**src/rtl/synth_pkg.sv**
```systemverilog
// Shared types and constants for the voice scheduler and its generator interface.
package synth_pkg;

  localparam int unsigned PHASE_W_DEF = 24;

  localparam logic [1:0] WAVE_SAW   = 2'd0;
  localparam logic [1:0] WAVE_TRI   = 2'd1;
  localparam logic [1:0] WAVE_SINE  = 2'd2;
  localparam logic [1:0] WAVE_NOISE = 2'd3;

  typedef enum logic [1:0] {StIdle, StPresent, StAccum} state_e;

endpackage

```
**src/rtl/voice_scheduler_if.sv**
```systemverilog
// Config write port and shared waveform generator bus of the voice scheduler.
interface voice_scheduler_if import synth_pkg::*; #(
  parameter int unsigned NUM_VOICES = 4,
  parameter int unsigned PHASE_W    = PHASE_W_DEF
);
  localparam int unsigned VIDX_W = $clog2(NUM_VOICES);

  logic              cfg_we;
  logic [VIDX_W-1:0] cfg_voice;
  logic [PHASE_W-1:0] cfg_freq;
  logic [1:0]        cfg_wave;
  logic              cfg_on;

  logic [7:0]        saw_in;
  logic [7:0]        tri_in;
  logic [7:0]        sine_in;
  logic [7:0]        noise_in;
  logic [PHASE_W-1:0] gen_phase;
  logic              noise_step;

  modport master (
    output cfg_we, cfg_voice, cfg_freq, cfg_wave, cfg_on,
    output saw_in, tri_in, sine_in, noise_in,
    input  gen_phase, noise_step
  );

  modport slave (
    input  cfg_we, cfg_voice, cfg_freq, cfg_wave, cfg_on,
    input  saw_in, tri_in, sine_in, noise_in,
    output gen_phase, noise_step
  );
endinterface

```
**src/rtl/voice_regfile.sv**
```systemverilog
// Per-voice freq/wave/on/phase storage with a config write port and a phase update port.
module voice_regfile import synth_pkg::*; #(
  parameter int unsigned NUM_VOICES = 4,
  parameter int unsigned PHASE_W    = PHASE_W_DEF,
  localparam int unsigned VIDX_W    = $clog2(NUM_VOICES)
) (
  input  logic               clk,
  input  logic               rst_n,
  input  logic               cfg_we,
  input  logic [VIDX_W-1:0]  cfg_voice,
  input  logic [PHASE_W-1:0] cfg_freq,
  input  logic [1:0]         cfg_wave,
  input  logic               cfg_on,
  input  logic [VIDX_W-1:0]  rd_idx,
  output logic [PHASE_W-1:0] rd_freq,
  output logic [1:0]         rd_wave,
  output logic               rd_on,
  output logic [PHASE_W-1:0] rd_phase,
  input  logic [VIDX_W-1:0]  nxt_idx,
  output logic [PHASE_W-1:0] nxt_phase,
  input  logic               upd_en,
  input  logic [VIDX_W-1:0]  upd_idx,
  input  logic [PHASE_W-1:0] upd_phase
);

  logic [PHASE_W-1:0] freq_q  [NUM_VOICES];
  logic [PHASE_W-1:0] phase_q [NUM_VOICES];
  logic [1:0]         wave_q  [NUM_VOICES];
  logic               on_q    [NUM_VOICES];

  assign rd_freq   = freq_q[rd_idx];
  assign rd_wave   = wave_q[rd_idx];
  assign rd_on     = on_q[rd_idx];
  assign rd_phase  = phase_q[rd_idx];
  assign nxt_phase = phase_q[nxt_idx];

  always_ff @(posedge clk or negedge rst_n) begin
    if (!rst_n) begin
      for (int i = 0; i < NUM_VOICES; i++) begin
        freq_q[i]  <= '0;
        phase_q[i] <= '0;
        wave_q[i]  <= '0;
        on_q[i]    <= 1'b0;
      end
    end else begin
      if (upd_en) phase_q[upd_idx] <= upd_phase;
      if (cfg_we) begin
        freq_q[cfg_voice] <= cfg_freq;
        wave_q[cfg_voice] <= cfg_wave;
        on_q[cfg_voice]   <= cfg_on;
        // Disabling a voice resets its phase, winning over a same-cycle advance.
        if (!cfg_on) phase_q[cfg_voice] <= '0;
      end
    end
  end

endmodule

```
**src/rtl/voice_scheduler.sv**
```systemverilog
// Time-multiplexes one shared waveform generator across NUM_VOICES voices per sample tick.
module voice_scheduler import synth_pkg::*; #(
  parameter int unsigned NUM_VOICES = 4,
  parameter int unsigned PHASE_W    = PHASE_W_DEF,
  parameter int unsigned MIX_W      = 8 + $clog2(NUM_VOICES)
) (
  input  logic             clk,
  input  logic             rst_n,
  input  logic             sample_tick,
  voice_scheduler_if.slave bus,
  output logic [MIX_W-1:0] mix_out,
  output logic             mix_valid,
  output logic             busy,
  output logic             overrun
);

  localparam int unsigned VIDX_W = $clog2(NUM_VOICES);
  localparam logic [VIDX_W-1:0] LastVoice = VIDX_W'(NUM_VOICES - 1);

  state_e             state_q;
  logic [VIDX_W-1:0]  vidx_q, nxt_idx;
  logic [MIX_W-1:0]   acc_q, acc_sum, mix_q;
  logic [PHASE_W-1:0] gen_phase_q, rd_freq, rd_phase, nxt_phase, upd_phase;
  logic [1:0]         rd_wave;
  logic               rd_on, upd_en;
  logic [7:0]         samp;
  logic               mix_valid_q, noise_step_q, busy_q, overrun_q;

  // Phase to present next: voice 0 when starting a frame, otherwise the following voice.
  assign nxt_idx   = (state_q == StIdle) ? '0 : vidx_q + 1'b1;
  assign upd_en    = (state_q == StAccum) && rd_on;
  assign upd_phase = rd_phase + rd_freq;

  voice_regfile #(
    .NUM_VOICES(NUM_VOICES),
    .PHASE_W   (PHASE_W)
  ) u_regfile (
    .clk      (clk),
    .rst_n    (rst_n),
    .cfg_we   (bus.cfg_we),
    .cfg_voice(bus.cfg_voice),
    .cfg_freq (bus.cfg_freq),
    .cfg_wave (bus.cfg_wave),
    .cfg_on   (bus.cfg_on),
    .rd_idx   (vidx_q),
    .rd_freq  (rd_freq),
    .rd_wave  (rd_wave),
    .rd_on    (rd_on),
    .rd_phase (rd_phase),
    .nxt_idx  (nxt_idx),
    .nxt_phase(nxt_phase),
    .upd_en   (upd_en),
    .upd_idx  (vidx_q),
    .upd_phase(upd_phase)
  );

  always_comb begin
    samp = '0;
    unique case (rd_wave)
      WAVE_SAW:   samp = bus.saw_in;
      WAVE_TRI:   samp = bus.tri_in;
      WAVE_SINE:  samp = bus.sine_in;
      WAVE_NOISE: samp = bus.noise_in;
      default:    samp = '0;
    endcase
  end

  assign acc_sum = acc_q + (rd_on ? MIX_W'(samp) : '0);

  always_ff @(posedge clk or negedge rst_n) begin
    if (!rst_n) begin
      state_q      <= StIdle;
      vidx_q       <= '0;
      acc_q        <= '0;
      mix_q        <= '0;
      gen_phase_q  <= '0;
      mix_valid_q  <= 1'b0;
      noise_step_q <= 1'b0;
      busy_q       <= 1'b0;
      overrun_q    <= 1'b0;
    end else begin
      mix_valid_q  <= 1'b0;
      noise_step_q <= 1'b0;
      if (sample_tick && state_q != StIdle) overrun_q <= 1'b1;
      case (state_q)
        StIdle: begin
          if (sample_tick) begin
            acc_q       <= '0;
            vidx_q      <= '0;
            gen_phase_q <= nxt_phase;
            busy_q      <= 1'b1;
            state_q     <= StPresent;
          end
        end
        StPresent: begin
          noise_step_q <= (vidx_q == '0);
          state_q      <= StAccum;
        end
        StAccum: begin
          acc_q <= acc_sum;
          if (vidx_q != LastVoice) begin
            vidx_q      <= vidx_q + 1'b1;
            gen_phase_q <= nxt_phase;
            state_q     <= StPresent;
          end else begin
            mix_q       <= acc_sum;
            mix_valid_q <= 1'b1;
            busy_q      <= 1'b0;
            state_q     <= StIdle;
          end
        end
        default: state_q <= StIdle;
      endcase
    end
  end

  assign bus.gen_phase  = gen_phase_q;
  assign bus.noise_step = noise_step_q;
  assign mix_out        = mix_q;
  assign mix_valid      = mix_valid_q;
  assign busy           = busy_q;
  assign overrun        = overrun_q;

endmodule

```
**src/flat_wrapper.sv**
```systemverilog
// flat-port wrapper written by rule: the top's interface ports become plain ports
module voice_scheduler_flat import synth_pkg::*;
#(
  parameter int unsigned NUM_VOICES = 4,
  parameter int unsigned PHASE_W    = PHASE_W_DEF,
  parameter int unsigned MIX_W      = 8 + $clog2(NUM_VOICES)
)
  (clk, rst_n, sample_tick, mix_out, mix_valid, busy, overrun, bus_cfg_we, bus_cfg_voice, bus_cfg_freq, bus_cfg_wave, bus_cfg_on, bus_saw_in, bus_tri_in, bus_sine_in, bus_noise_in, bus_gen_phase, bus_noise_step);
  voice_scheduler_if #(.NUM_VOICES(NUM_VOICES), .PHASE_W(PHASE_W)) bus_i ();
  input  logic clk;
  input  logic rst_n;
  input  logic sample_tick;
  output logic [MIX_W-1:0] mix_out;
  output logic mix_valid;
  output logic busy;
  output logic overrun;
  input wire logic [$bits(bus_i.cfg_we)-1:0] bus_cfg_we;
  input wire logic [$bits(bus_i.cfg_voice)-1:0] bus_cfg_voice;
  input wire logic [$bits(bus_i.cfg_freq)-1:0] bus_cfg_freq;
  input wire logic [$bits(bus_i.cfg_wave)-1:0] bus_cfg_wave;
  input wire logic [$bits(bus_i.cfg_on)-1:0] bus_cfg_on;
  input wire logic [$bits(bus_i.saw_in)-1:0] bus_saw_in;
  input wire logic [$bits(bus_i.tri_in)-1:0] bus_tri_in;
  input wire logic [$bits(bus_i.sine_in)-1:0] bus_sine_in;
  input wire logic [$bits(bus_i.noise_in)-1:0] bus_noise_in;
  output wire logic [$bits(bus_i.gen_phase)-1:0] bus_gen_phase;
  output wire logic [$bits(bus_i.noise_step)-1:0] bus_noise_step;
  assign bus_i.cfg_we = bus_cfg_we;
  assign bus_i.cfg_voice = bus_cfg_voice;
  assign bus_i.cfg_freq = bus_cfg_freq;
  assign bus_i.cfg_wave = bus_cfg_wave;
  assign bus_i.cfg_on = bus_cfg_on;
  assign bus_i.saw_in = bus_saw_in;
  assign bus_i.tri_in = bus_tri_in;
  assign bus_i.sine_in = bus_sine_in;
  assign bus_i.noise_in = bus_noise_in;
  assign bus_gen_phase = bus_i.gen_phase;
  assign bus_noise_step = bus_i.noise_step;
  voice_scheduler #(.NUM_VOICES(NUM_VOICES), .PHASE_W(PHASE_W), .MIX_W(MIX_W)) u_core (.clk(clk), .rst_n(rst_n), .sample_tick(sample_tick), .bus(bus_i), .mix_out(mix_out), .mix_valid(mix_valid), .busy(busy), .overrun(overrun));
endmodule
```
**config.mk**
```make
export PLATFORM = ihp-sg13g2
export DESIGN_NAME = voice_scheduler_flat
export DESIGN_NICKNAME = d
export VERILOG_FILES = /design/src/rtl/synth_pkg.sv /design/src/rtl/voice_scheduler_if.sv /design/src/rtl/voice_regfile.sv /design/src/rtl/voice_scheduler.sv /design/src/flat_wrapper.sv
export SDC_FILE = /design/constraint.sdc
export NUM_CORES = 1
export LEC_CHECK = 0
export BUFFER_PORTS_ARGS = -buffer_cell sg13g2_buf_2
export CAP_MARGIN = 20
export CORE_AREA = 20 20 236 239
export DETAILED_ROUTE_END_ITERATION = 7
export DIE_AREA = 0 0 256 259
export PLACE_DENSITY = 0.83
export SLEW_MARGIN = 30
export SYNTH_ARGS = -nofsm -noshare
export SYNTH_HDL_FRONTEND = slang
export SYNTH_SLANG_ARGS = --single-unit
```
**constraint.sdc**
```tcl
create_clock -name clk -period 2.53 [get_ports clk]
set_clock_uncertainty 0.15 [all_clocks]
set_input_delay 0.3795 -clock clk [delete_from_list [all_inputs] [get_ports clk]]
set_output_delay 0.3795 -clock clk [all_outputs]
set_load 0.02 [all_outputs]
```
==> impl_metrics.tcl, run 1 <==
set metrics [dict create \
    cp_slowest_cell "mux4_1" \
    grt_pass1_wl_um 81100 \
    antenna_found_initial 0 \
    critPathBufInv 3 \
    ys_seq_area_frac 0.494 \
    synth_cell_type_count 35 \
    grt_use_total 0.105 \
    dr.pass1.iters 5 \
    n_fill_cell 2144 \
    p_per_area_nw_per_um2 633 \
    timing.hold.ws_ns 0.132 \
    drive_above_1_share 0.138 \
    worstPathArrival_ns 2.49 \
    wire_per_inst_um 32.6 \
    endpoint_kind "flop" \
    tapCellCount 0 \
    power_leakage_nw 1300 \
    slew_viol_final 0 \
    max_freq_mhz 403 \
    htreeDepth 3 \
    setup_viol 0 \
    grt_pass1_vias 11200 \
    io_pins 103 \
    grt_busiest_layer "Metal2" \
    grt_setup_unrepaired "yes" \
    area_growth_syn_to_layout_pct 15.3 \
    status "finished, final reports clean" \
    cts_buffers 41 \
    required_ns 2.54 \
    crit_path_max_incr_delay_ns 0.29 \
    vdd_ir_drop_max_uv 10800 \
    yosysTopAreaCellShare 0.494 \
    syn_nets 1427 \
    overflow 0 \
    initial_core_util 0.547 \
    gp_congestion 0.515 \
    dieArea_um2 66300 \
    die_w_um 256 \
    cp_top_family "compound AO/OA/AOI/OAI gates" \
    syn_area_per_cell_um2 18.6 \
    cp_cell_sequence "mux4_1 -> buf_8 -> mux4_1 -> and3_1 -> a22oi_1 -> a221oi_1 -> buf_2 -> nand2_2 -> a221oi_1 -> o21ai_1 -> xnor2_1 -> buf_1 -> xnor2_1 -> o21ai_1" \
    drc 0 \
    period_minus_slack_ns 2.48 \
    wl_um 53800 \
    hp-class "reg2reg" \
    drt_first_iter_violations 892 \
    hold_buffers 0 \
    final_common_cell "dfrbpq_1" \
    via_per_inst 7.05 \
    placement.io_buffers 102 \
    dr_total_vias 11600 \
    metal2_usage 0.262 \
    cts_buffer_depth 3 \
    core-area_um2 46400 \
    min_period_over_period 0.981 \
    synth_seq_cells 256 \
    worstPathMaxFanout 6 \
    cts_root_buf "buf_8" \
    cts_tree "built" \
    drv_fanout 0 \
    path_clk_slew_ns 0.03 \
    layout_common_cells "dfrbpq_1 (254), buf_1 (196), nor2_1 (167)" \
    grt_util_metal4 0.00400 \
    gr-usage-metal3 0.164 \
    worst_pin_slew_ns 0.551 \
    clkLatencyLatePin_ns 0.30 \
    fin_nets 1714 \
    cts_sinks 256 \
    grt_start_max_net_pins 9 \
    start_kind "flop" \
    hpwl_um 40100 \
    crit_type "reg2reg" \
    hold_violations 0 \
    power_w 0.0185 \
    postSynthCellCount 1362 \
    synth_area_um2 25400 \
    relSlewSlack 0.780 \
    yosysTopAreaCell "dfrbpq_1" \
    postRouteAntennaNets 0 \
    dieHeight_um 259 \
    ff2ff_setup_slack_ns 0.05 \
    rows 57 \
    maxCapViolCount 0 \
    diodes 0 \
    synth.area.top_cells "dfrbpq_1 (49%), mux4_1 (8.9%), mux2_1 (8.4%)" \
    yosysWarnings 1 \
]
## per-stage QoR
step / setup WS (ns) / TNS, ns / cells / utilization / area, µm²
finish: 0.0484 / 0 / 1647 / 0.631 / 29300
global route: -0.0897 / -1.17 / 1647 / 0.631 / 29300
CTS: 0.0236 / 0 / 1610 / 0.619 / 28800
detailed placement: -0.117 / -1.02 / 1561 / 0.582 / 27000
global placement: -0.0194 / -0.0288 / 1561 / 0.582 / 27000
floorplan: 0.238 / 0 / 1362 / - / 25400
## sequential cells by signal, summed over array words and instances (netlist names)
register / flops
u_core.u_regfile.freq_q: 96
u_core.u_regfile.phase_q: 96
u_core.bus.gen_phase: 24
u_core.acc_q: 10
u_core.mix_out: 10
u_core.u_regfile.wave_q: 8
u_core.u_regfile.on_q: 4
u_core.state_q: 2
u_core.vidx_q: 2
u_core.bus.noise_step: 1
u_core.busy: 1
u_core.mix_valid: 1
u_core.overrun: 1
## synthesized netlist by cell type (all sizes together)
master    n
a21o     11
a21oi   121
a221oi   38
a22oi    14
and2     26
and3      3
buf     104
dfrbpq  256
inv      38
mux2    118
mux4     59
nand2   144
nand2b   10
nand3    35
nand3b    4
nand4    13
nor2    177
nor2b     5
nor3     46
nor4      3
o21ai    58
or2      14
or3       4
or4       3
xnor2    39
xor2     19
## final cells by class
cell class / count / area, µm² / area share
Clock buffer: 41 / 1660 / 0.0568
Timing Repair Buffer: 348 / 3110 / 0.106
Sequential cell: 256 / 12500 / 0.428
Multi-Input combinational cell: 964 / 11800 / 0.401
Inverter: 38 / 209 / 0.00713
## cells by family (layout without fill, tap and decap cells)
logic type             count (synthesis)  after routing  synth area share
XOR/XNOR                              58             58            0.0331
AO/OA/AOI/OAI                        242            242            0.0974
AND/OR/NAND/NOR                      487            487             0.155
flip-flops                           256            256             0.494
buffers and inverters                142            427            0.0475
multiplexers                         177            177             0.173
## worst min-delay path, stage by stage, from the launching register on
cell	delay, ns
dfrbpq_1	0.17
nand2_1	0.04
o21ai_1	0.04
## power by group
group | switching, W | total, W | internal [W]
logic | 0.00411 | 0.00757 | 0.00346
registers | 0.000581 | 0.00771 | 0.00713
clock network | 0.00115 | 0.00325 | 0.00210
total | 0.00585 | 0.0185 | 0.0127
## path summary, 6_finish.rpt
| path | from | end | cells past startpoint |
|---|---|---|---|
| max | u_core.vidx_q[1] | u_core.mix_out[6] | 14 |
| min | u_core.mix_out[3] | u_core.mix_out[3] | 2 |
| max reg2reg | u_core.vidx_q[1] | u_core.mix_out[6] | 14 |
| min reg2reg | u_core.mix_out[3] | u_core.mix_out[3] | 2 |
| max in group asynchronous | rst_n | u_core.u_regfile.freq_q[71] | 4 |
| min in group asynchronous | rst_n | u_core.u_regfile.phase_q[79] | 2 |
## per-layer routing
metal,routed length [µm],part of all wire
Metal3,23900,0.44
Metal5,102,0.0019
Metal2,26500,0.49
Metal4,3250,0.060
## what timing repair did
| item | in CTS | in global routing |
|---|---|---|
| cloned | 0 | 0 |
| setup buffers | 8 | 37 |
| pin swaps | 4 | 34 |
| resized for setup | 7 | 40 |
| endpoints found under the setup margin | 37 | 48 |
Power figures use the tool's default switching activity.
==> run 2: changes to the inputs <==
Settings changed: PLACE_DENSITY 0.83 to unset, PLACE_DENSITY_LB_ADDON set to 0.15.
==> run 2 against run 1 <==
Setup slack improved by 0.039 ns. Hold slack gained 0.00096 ns. First-iteration DRC count down 49%. Register-to-register slack gained 0.04 ns. Final area rose by 0.33%. Clock power barely moved. Sequential power is 0.5% lower. Combinational power is 0.5% higher. Via count decreased by 4.2%. Sequential share of layout area is 0.14 points lower. Largest power group unchanged.
==> impl_metrics.tcl, run 2 (same netlist as run 1, synthesis figures left out) <==
set metrics [dict create \
    worst_pin_slew_ns 0.430 \
    rows 57 \
    maxCapViolCount 0 \
    dp_cells 1565 \
    ff2ff_setup_slack_ns 0.09 \
    min_period_over_period 0.966 \
    tapCellCount 0 \
    hold_violations 0 \
    status "finished, final reports clean" \
    layout_common_cells "dfrbpq_1 (254), buf_1 (185), nor2_1 (171)" \
    hold_path_end "u_core.mix_out[3]" \
    dieHeight_um 259 \
    dieArea_um2 66300 \
    r2r_end "u_core.acc_q[6]" \
    fin_nets 1713 \
    p_int_w 0.0127 \
    clkPwrFrac 0.176 \
    p_switching_w 0.00579 \
    min_path_cells 2 \
    start_kind "flop" \
    antenna_found_initial 0 \
    placed_area_um2 27100 \
    worstPathArrival_ns 2.47 \
    area_growth_syn_to_layout_pct 15.7 \
    cts_root_buf "buf_8" \
    grt_start_max_net_pins 9 \
    cts_sinks 256 \
    diodes 0 \
    seqPwrFrac 0.414 \
    hpwl_um 40100 \
    worstPathMaxFanout 4 \
    p_per_area_nw_per_um2 631 \
    placement.io_buffers 102 \
    via_per_inst 6.75 \
    period_minus_slack_ns 2.44 \
    hp-class "reg2reg" \
    relSlewSlack 0.829 \
    die_w_um 256 \
    clkLatencyLatePin_ns 0.29 \
    wire_per_inst_um 31.6 \
    dr.pass1.iters 4 \
    setup_viol 0 \
    grt_setup_unrepaired "yes" \
    p_sw_frac 0.313 \
    drive_above_1_share 0.143 \
    path_clk_slew_ns 0.03 \
    initial_core_util 0.547 \
    overflow 0 \
    comb_power_share 0.411 \
    postRouteAntennaNets 0 \
    wl_um 52100 \
    drv_fanout 0 \
    max_freq_mhz 409 \
    cts_buffers 41 \
    gp_congestion 0.497 \
    hold_start "u_core.mix_out[3]" \
    hold_buffers 0 \
    instances_no_fill 1646 \
    drc 0 \
    required_ns 2.56 \
    r2r_cells 15 \
    grt_use_total 0.102 \
    core-area_um2 46400 \
    crit_type "reg2reg" \
    grt_pass1_vias 11300 \
    endpoint_kind "flop" \
    grt_pass1_wl_um 79600 \
    dr_total_vias 11100 \
    io_pins 103 \
    vdd_ir_drop_max_uv 14700 \
    reg2reg_from "u_core.vidx_q[1]" \
    slew_viol_final 0 \
    final_common_cell "dfrbpq_1" \
    power_leakage_nw 1260 \
    cts_tree "built" \
    drt_first_iter_violations 452 \
    htreeDepth 3 \
    final_area_um2 29400 \
    cts_buffer_depth 3 \
]
[run 2: routing by layer]
layer,wire [µm],global-route usage,up-vias
Metal3,25100,0.175,225
Metal2,25600,0.239,5256
Metal1,-,-,5636
Metal5,0,0,-
Metal4,1370,0.00140,0
[run 2: how the worst max path moves through the flow]
stage / startpoint / to / slack, ns / depth (start not counted)
2_1_floorplan: u_core.vidx_q[0] / u_core.acc_q[6] / 0.24 / 14
3_3_place_gp: u_core.vidx_q[1] / u_core.u_regfile.phase_q[71] / 0.02 / 14
3_5_place_dp: u_core.vidx_q[1] / u_core.u_regfile.phase_q[71] / -0.03 / 14
4_1_cts: u_core.vidx_q[0] / u_core.u_regfile.phase_q[71] / 0.008 / 16
5_1_grt: u_core.vidx_q[0] / u_core.u_regfile.phase_q[52] / -0.07 / 23
6_report: u_core.vidx_q[1] / u_core.acc_q[6] / 0.09 / 15
[run 2: power by group through the flow]
stage / Sequential [W] / Combinational, W / Clock [W]
2_1_floorplan: 0.00766 / 0.00502 / 0
3_3_place_gp: 0.00769 / 0.00692 / 0
3_5_place_dp: 0.00770 / 0.00703 / 0
4_1_cts: 0.00767 / 0.00707 / 0.00327
5_1_grt: 0.00777 / 0.00827 / 0.00341
6_report: 0.00767 / 0.00761 / 0.00326
[run 2: metrics by stage]
step / hold WS [ns] / util / TNS [ns] / power (W) / setup slack (ns)
final: 0.133 / 0.633 / 0 / 0.0185 / 0.0870
after CTS: 0.123 / 0.621 / 0 / 0.0180 / 0.00840
after floorplan: 0.112 / - / 0 / 0.0127 / 0.238
after global routing: 0.120 / 0.633 / -0.529 / 0.0194 / -0.0707
after global placement: 0.121 / 0.584 / 0 / 0.0146 / 0.0191
after detailed placement: 0.126 / 0.584 / -0.152 / 0.0147 / -0.0333
[run 2: cell type report]
| type | count | area [µm²] |
|---|---|---|
| Clock buffer | 41 | 1660 |
| Timing Repair Buffer | 347 | 3210 |
| Sequential cell | 256 | 12500 |
| Fill cell | 2279 | 17100 |
| Multi-Input combinational cell | 964 | 11800 |
| Inverter | 38 | 207 |
[run 2: repair_timing]
item                                    4_1_cts  5_1_grt
endpoints found under the setup margin       13       68
hold endpoints to repair                      0        0
setup buffers                                 2       38
pin swaps                                     3       30
resized for setup                             2       41
[run 2: worst max-delay path, stage by stage (launching register included)]
cell	delay, ns
dfrbpq_2	0.19
buf_8	0.09
buf_8	0.08
mux4_1	0.22
buf_4	0.10
mux4_1	0.23
and3_1	0.14
a22oi_1	0.07
a221oi_1	0.16
buf_2	0.13
nand2_2	0.05
a221oi_1	0.15
o21ai_1	0.10
xnor2_1	0.16
mux2_1	0.19
a21o_1	0.11
==> run 3: changes to the inputs <==
Settings changed: CORE_AREA 20 20 236 239 to 30 30 246 249, DIE_AREA 0 0 256 259 to 0 0 276 279.
==> run 3 against run 2 <==
Total power is 0.34% lower. Sequential share of layout area is 0.29 points higher. First-iteration DRC count is 47% higher. Fmax is 1.1% lower. Flip-flop and latch count stayed put. Sequential power hardly changed. Cell count is 0.18% higher. Register-to-register slack worse by 0.03 ns. Global-route usage is 1.2 points lower. Combinational power is 1% lower. Critical path type unchanged. Largest cell class unchanged.
==> impl_metrics.tcl, run 3 (same netlist as run 1, synthesis figures left out) <==
set metrics [dict create \
    status "finished, final reports clean" \
    tapCellCount 0 \
    grt_pass1_wl_um 81700 \
    critPathBufInv 5 \
    worst_pin_slew_ns 0.456 \
    layout_common_cells "dfrbpq_1 (254), buf_1 (196), nor2_1 (170)" \
    grt_use_total 0.0902 \
    max_freq_mhz 405 \
    wl_um 53800 \
    drv_fanout 0 \
    grt_start_max_net_pins 9 \
    relSlewSlack 0.818 \
    critPathMostFrequentCell "buf_2" \
    overflow 0 \
    area_growth_syn_to_layout_pct 14.9 \
    cts_sinks 256 \
    crit_path_max_incr_delay_ns 0.23 \
    cp_cell_sequence "buf_8 -> mux4_1 -> buf_2 -> mux4_1 -> a21o_2 -> a22oi_1 -> a221oi_1 -> buf_2 -> buf_1 -> o21ai_1 -> nand4_1 -> buf_2 -> a21oi_1 -> nor2_2 -> mux2_1 -> o21ai_1" \
    antenna_found_initial 0 \
    cp_top_family "buffers and inverters" \
    min_period_over_period 0.976 \
    worstPathArrival_ns 2.48 \
    dr_total_vias 11200 \
    grt_setup_unrepaired "yes" \
    hpwl_um 41100 \
    start_kind "flop" \
    drt_first_iter_violations 663 \
    via_per_inst 6.81 \
    io_pins 103 \
    drive_above_1_share 0.134 \
    final_common_cell "dfrbpq_1" \
    rows 57 \
    vdd_ir_drop_max_uv 31000 \
    hold_buffers 0 \
    placement.io_buffers 102 \
    instances_no_fill 1649 \
    gp_congestion 0.500 \
    core-area_um2 46400 \
    drc 0 \
    fin_nets 1716 \
    cts_buffers 41 \
    path_clk_slew_ns 0.03 \
    power_leakage_nw 1270 \
    cts_tree "built" \
    dr.pass1.iters 6 \
    maxCapViolCount 0 \
    hp-class "reg2reg" \
    cts_root_buf "buf_8" \
    n_fill_cell 2293 \
    multi_input_area_um2 11700 \
    cts_buffer_depth 3 \
    hold_violations 0 \
    diodes 0 \
    required_ns 2.54 \
    initial_core_util 0.547 \
    worstPathMaxFanout 7 \
    p_per_area_nw_per_um2 633 \
    period_minus_slack_ns 2.47 \
    dp_slack_ns -0.0382 \
    timing.hold.ws_ns 0.130 \
    die_w_um 276 \
    grt_pass1_vias 11500 \
    clkLatencyLatePin_ns 0.30 \
    htreeDepth 3 \
    cp_slowest_cell "mux4_1" \
    endpoint_kind "flop" \
    wire_per_inst_um 32.6 \
    setup_viol 0 \
    postRouteAntennaNets 0 \
    dieHeight_um 279 \
    crit_type "reg2reg" \
    register_area_um2 12500 \
    dieArea_um2 77000 \
    dp_cells 1565 \
    worst_slack_ns 0.0602 \
    power_w 0.0185 \
    slew_viol_final 0 \
]
## run 3: final timing paths
check                            startpoint                          end  slack (ns)  depth (start not counted)
max                        u_core.vidx_q[0]              u_core.acc_q[8]        0.06                         16
min                          u_core.overrun               u_core.overrun        0.13                          1
max reg2reg                u_core.vidx_q[0]              u_core.acc_q[8]        0.06                         16
min reg2reg                  u_core.overrun               u_core.overrun        0.13                          1
max in group asynchronous             rst_n            u_core.mix_out[4]        1.28                          4
min in group asynchronous             rst_n  u_core.u_regfile.freq_q[11]        0.33                          2
## run 3: final cells by class
class,instances,share of cell area
Inverter,38,0.00709
Sequential cell,256,0.430
Clock buffer,41,0.0570
Multi-Input combinational cell,964,0.402
Timing Repair Buffer,350,0.104
## run 3: stage by stage
step	utilization	cell area, µm²	TNS, ns
6_report	0.628	29200	0
5_1_grt	0.628	29200	-0.795
4_1_cts	0.619	28700	0
3_5_place_dp	0.582	27000	-0.135
3_3_place_gp	0.582	27000	0
2_1_floorplan	-	25400	0
## run 3: worst reg2reg max path, stage delays in order, from the launching register on
cell and delay, ns:
dfrbpq_2 0.20, buf_8 0.09, mux4_1 0.23, buf_2 0.21, mux4_1 0.18, a21o_2 0.15, a22oi_1 0.10, a221oi_1 0.11
buf_2 0.11, buf_1 0.08, o21ai_1 0.05, nand4_1 0.13, buf_2 0.12, a21oi_1 0.13, nor2_2 0.08, mux2_1 0.14
o21ai_1 0.07
## run 3: per-layer routing
| layer | GRT usage | routed length [µm] | up-vias | part of all wire |
|---|---|---|---|---|
| Metal1 | - | - | 5638 | - |
| Metal4 | 0.000449 | 1530 | 6 | 0.028 |
| Metal3 | 0.154 | 25400 | 279 | 0.47 |
| Metal5 | 0 | 26 | - | 0.00048 |
| Metal2 | 0.212 | 26800 | 5311 | 0.50 |
## run 3: timing repair
action,in CTS,in global routing
pin swaps,2,24
setup buffers,3,40
resized for setup,3,33
endpoints found under the hold margin,0,0
setup endpoints to repair,10,52
## run 3: report_power, final
group | internal [W] | switching [W]
clock | 0.00210 | 0.00118
combinational | 0.00340 | 0.00411
sequential | 0.00714 | 0.000541
total | 0.0126 | 0.00583
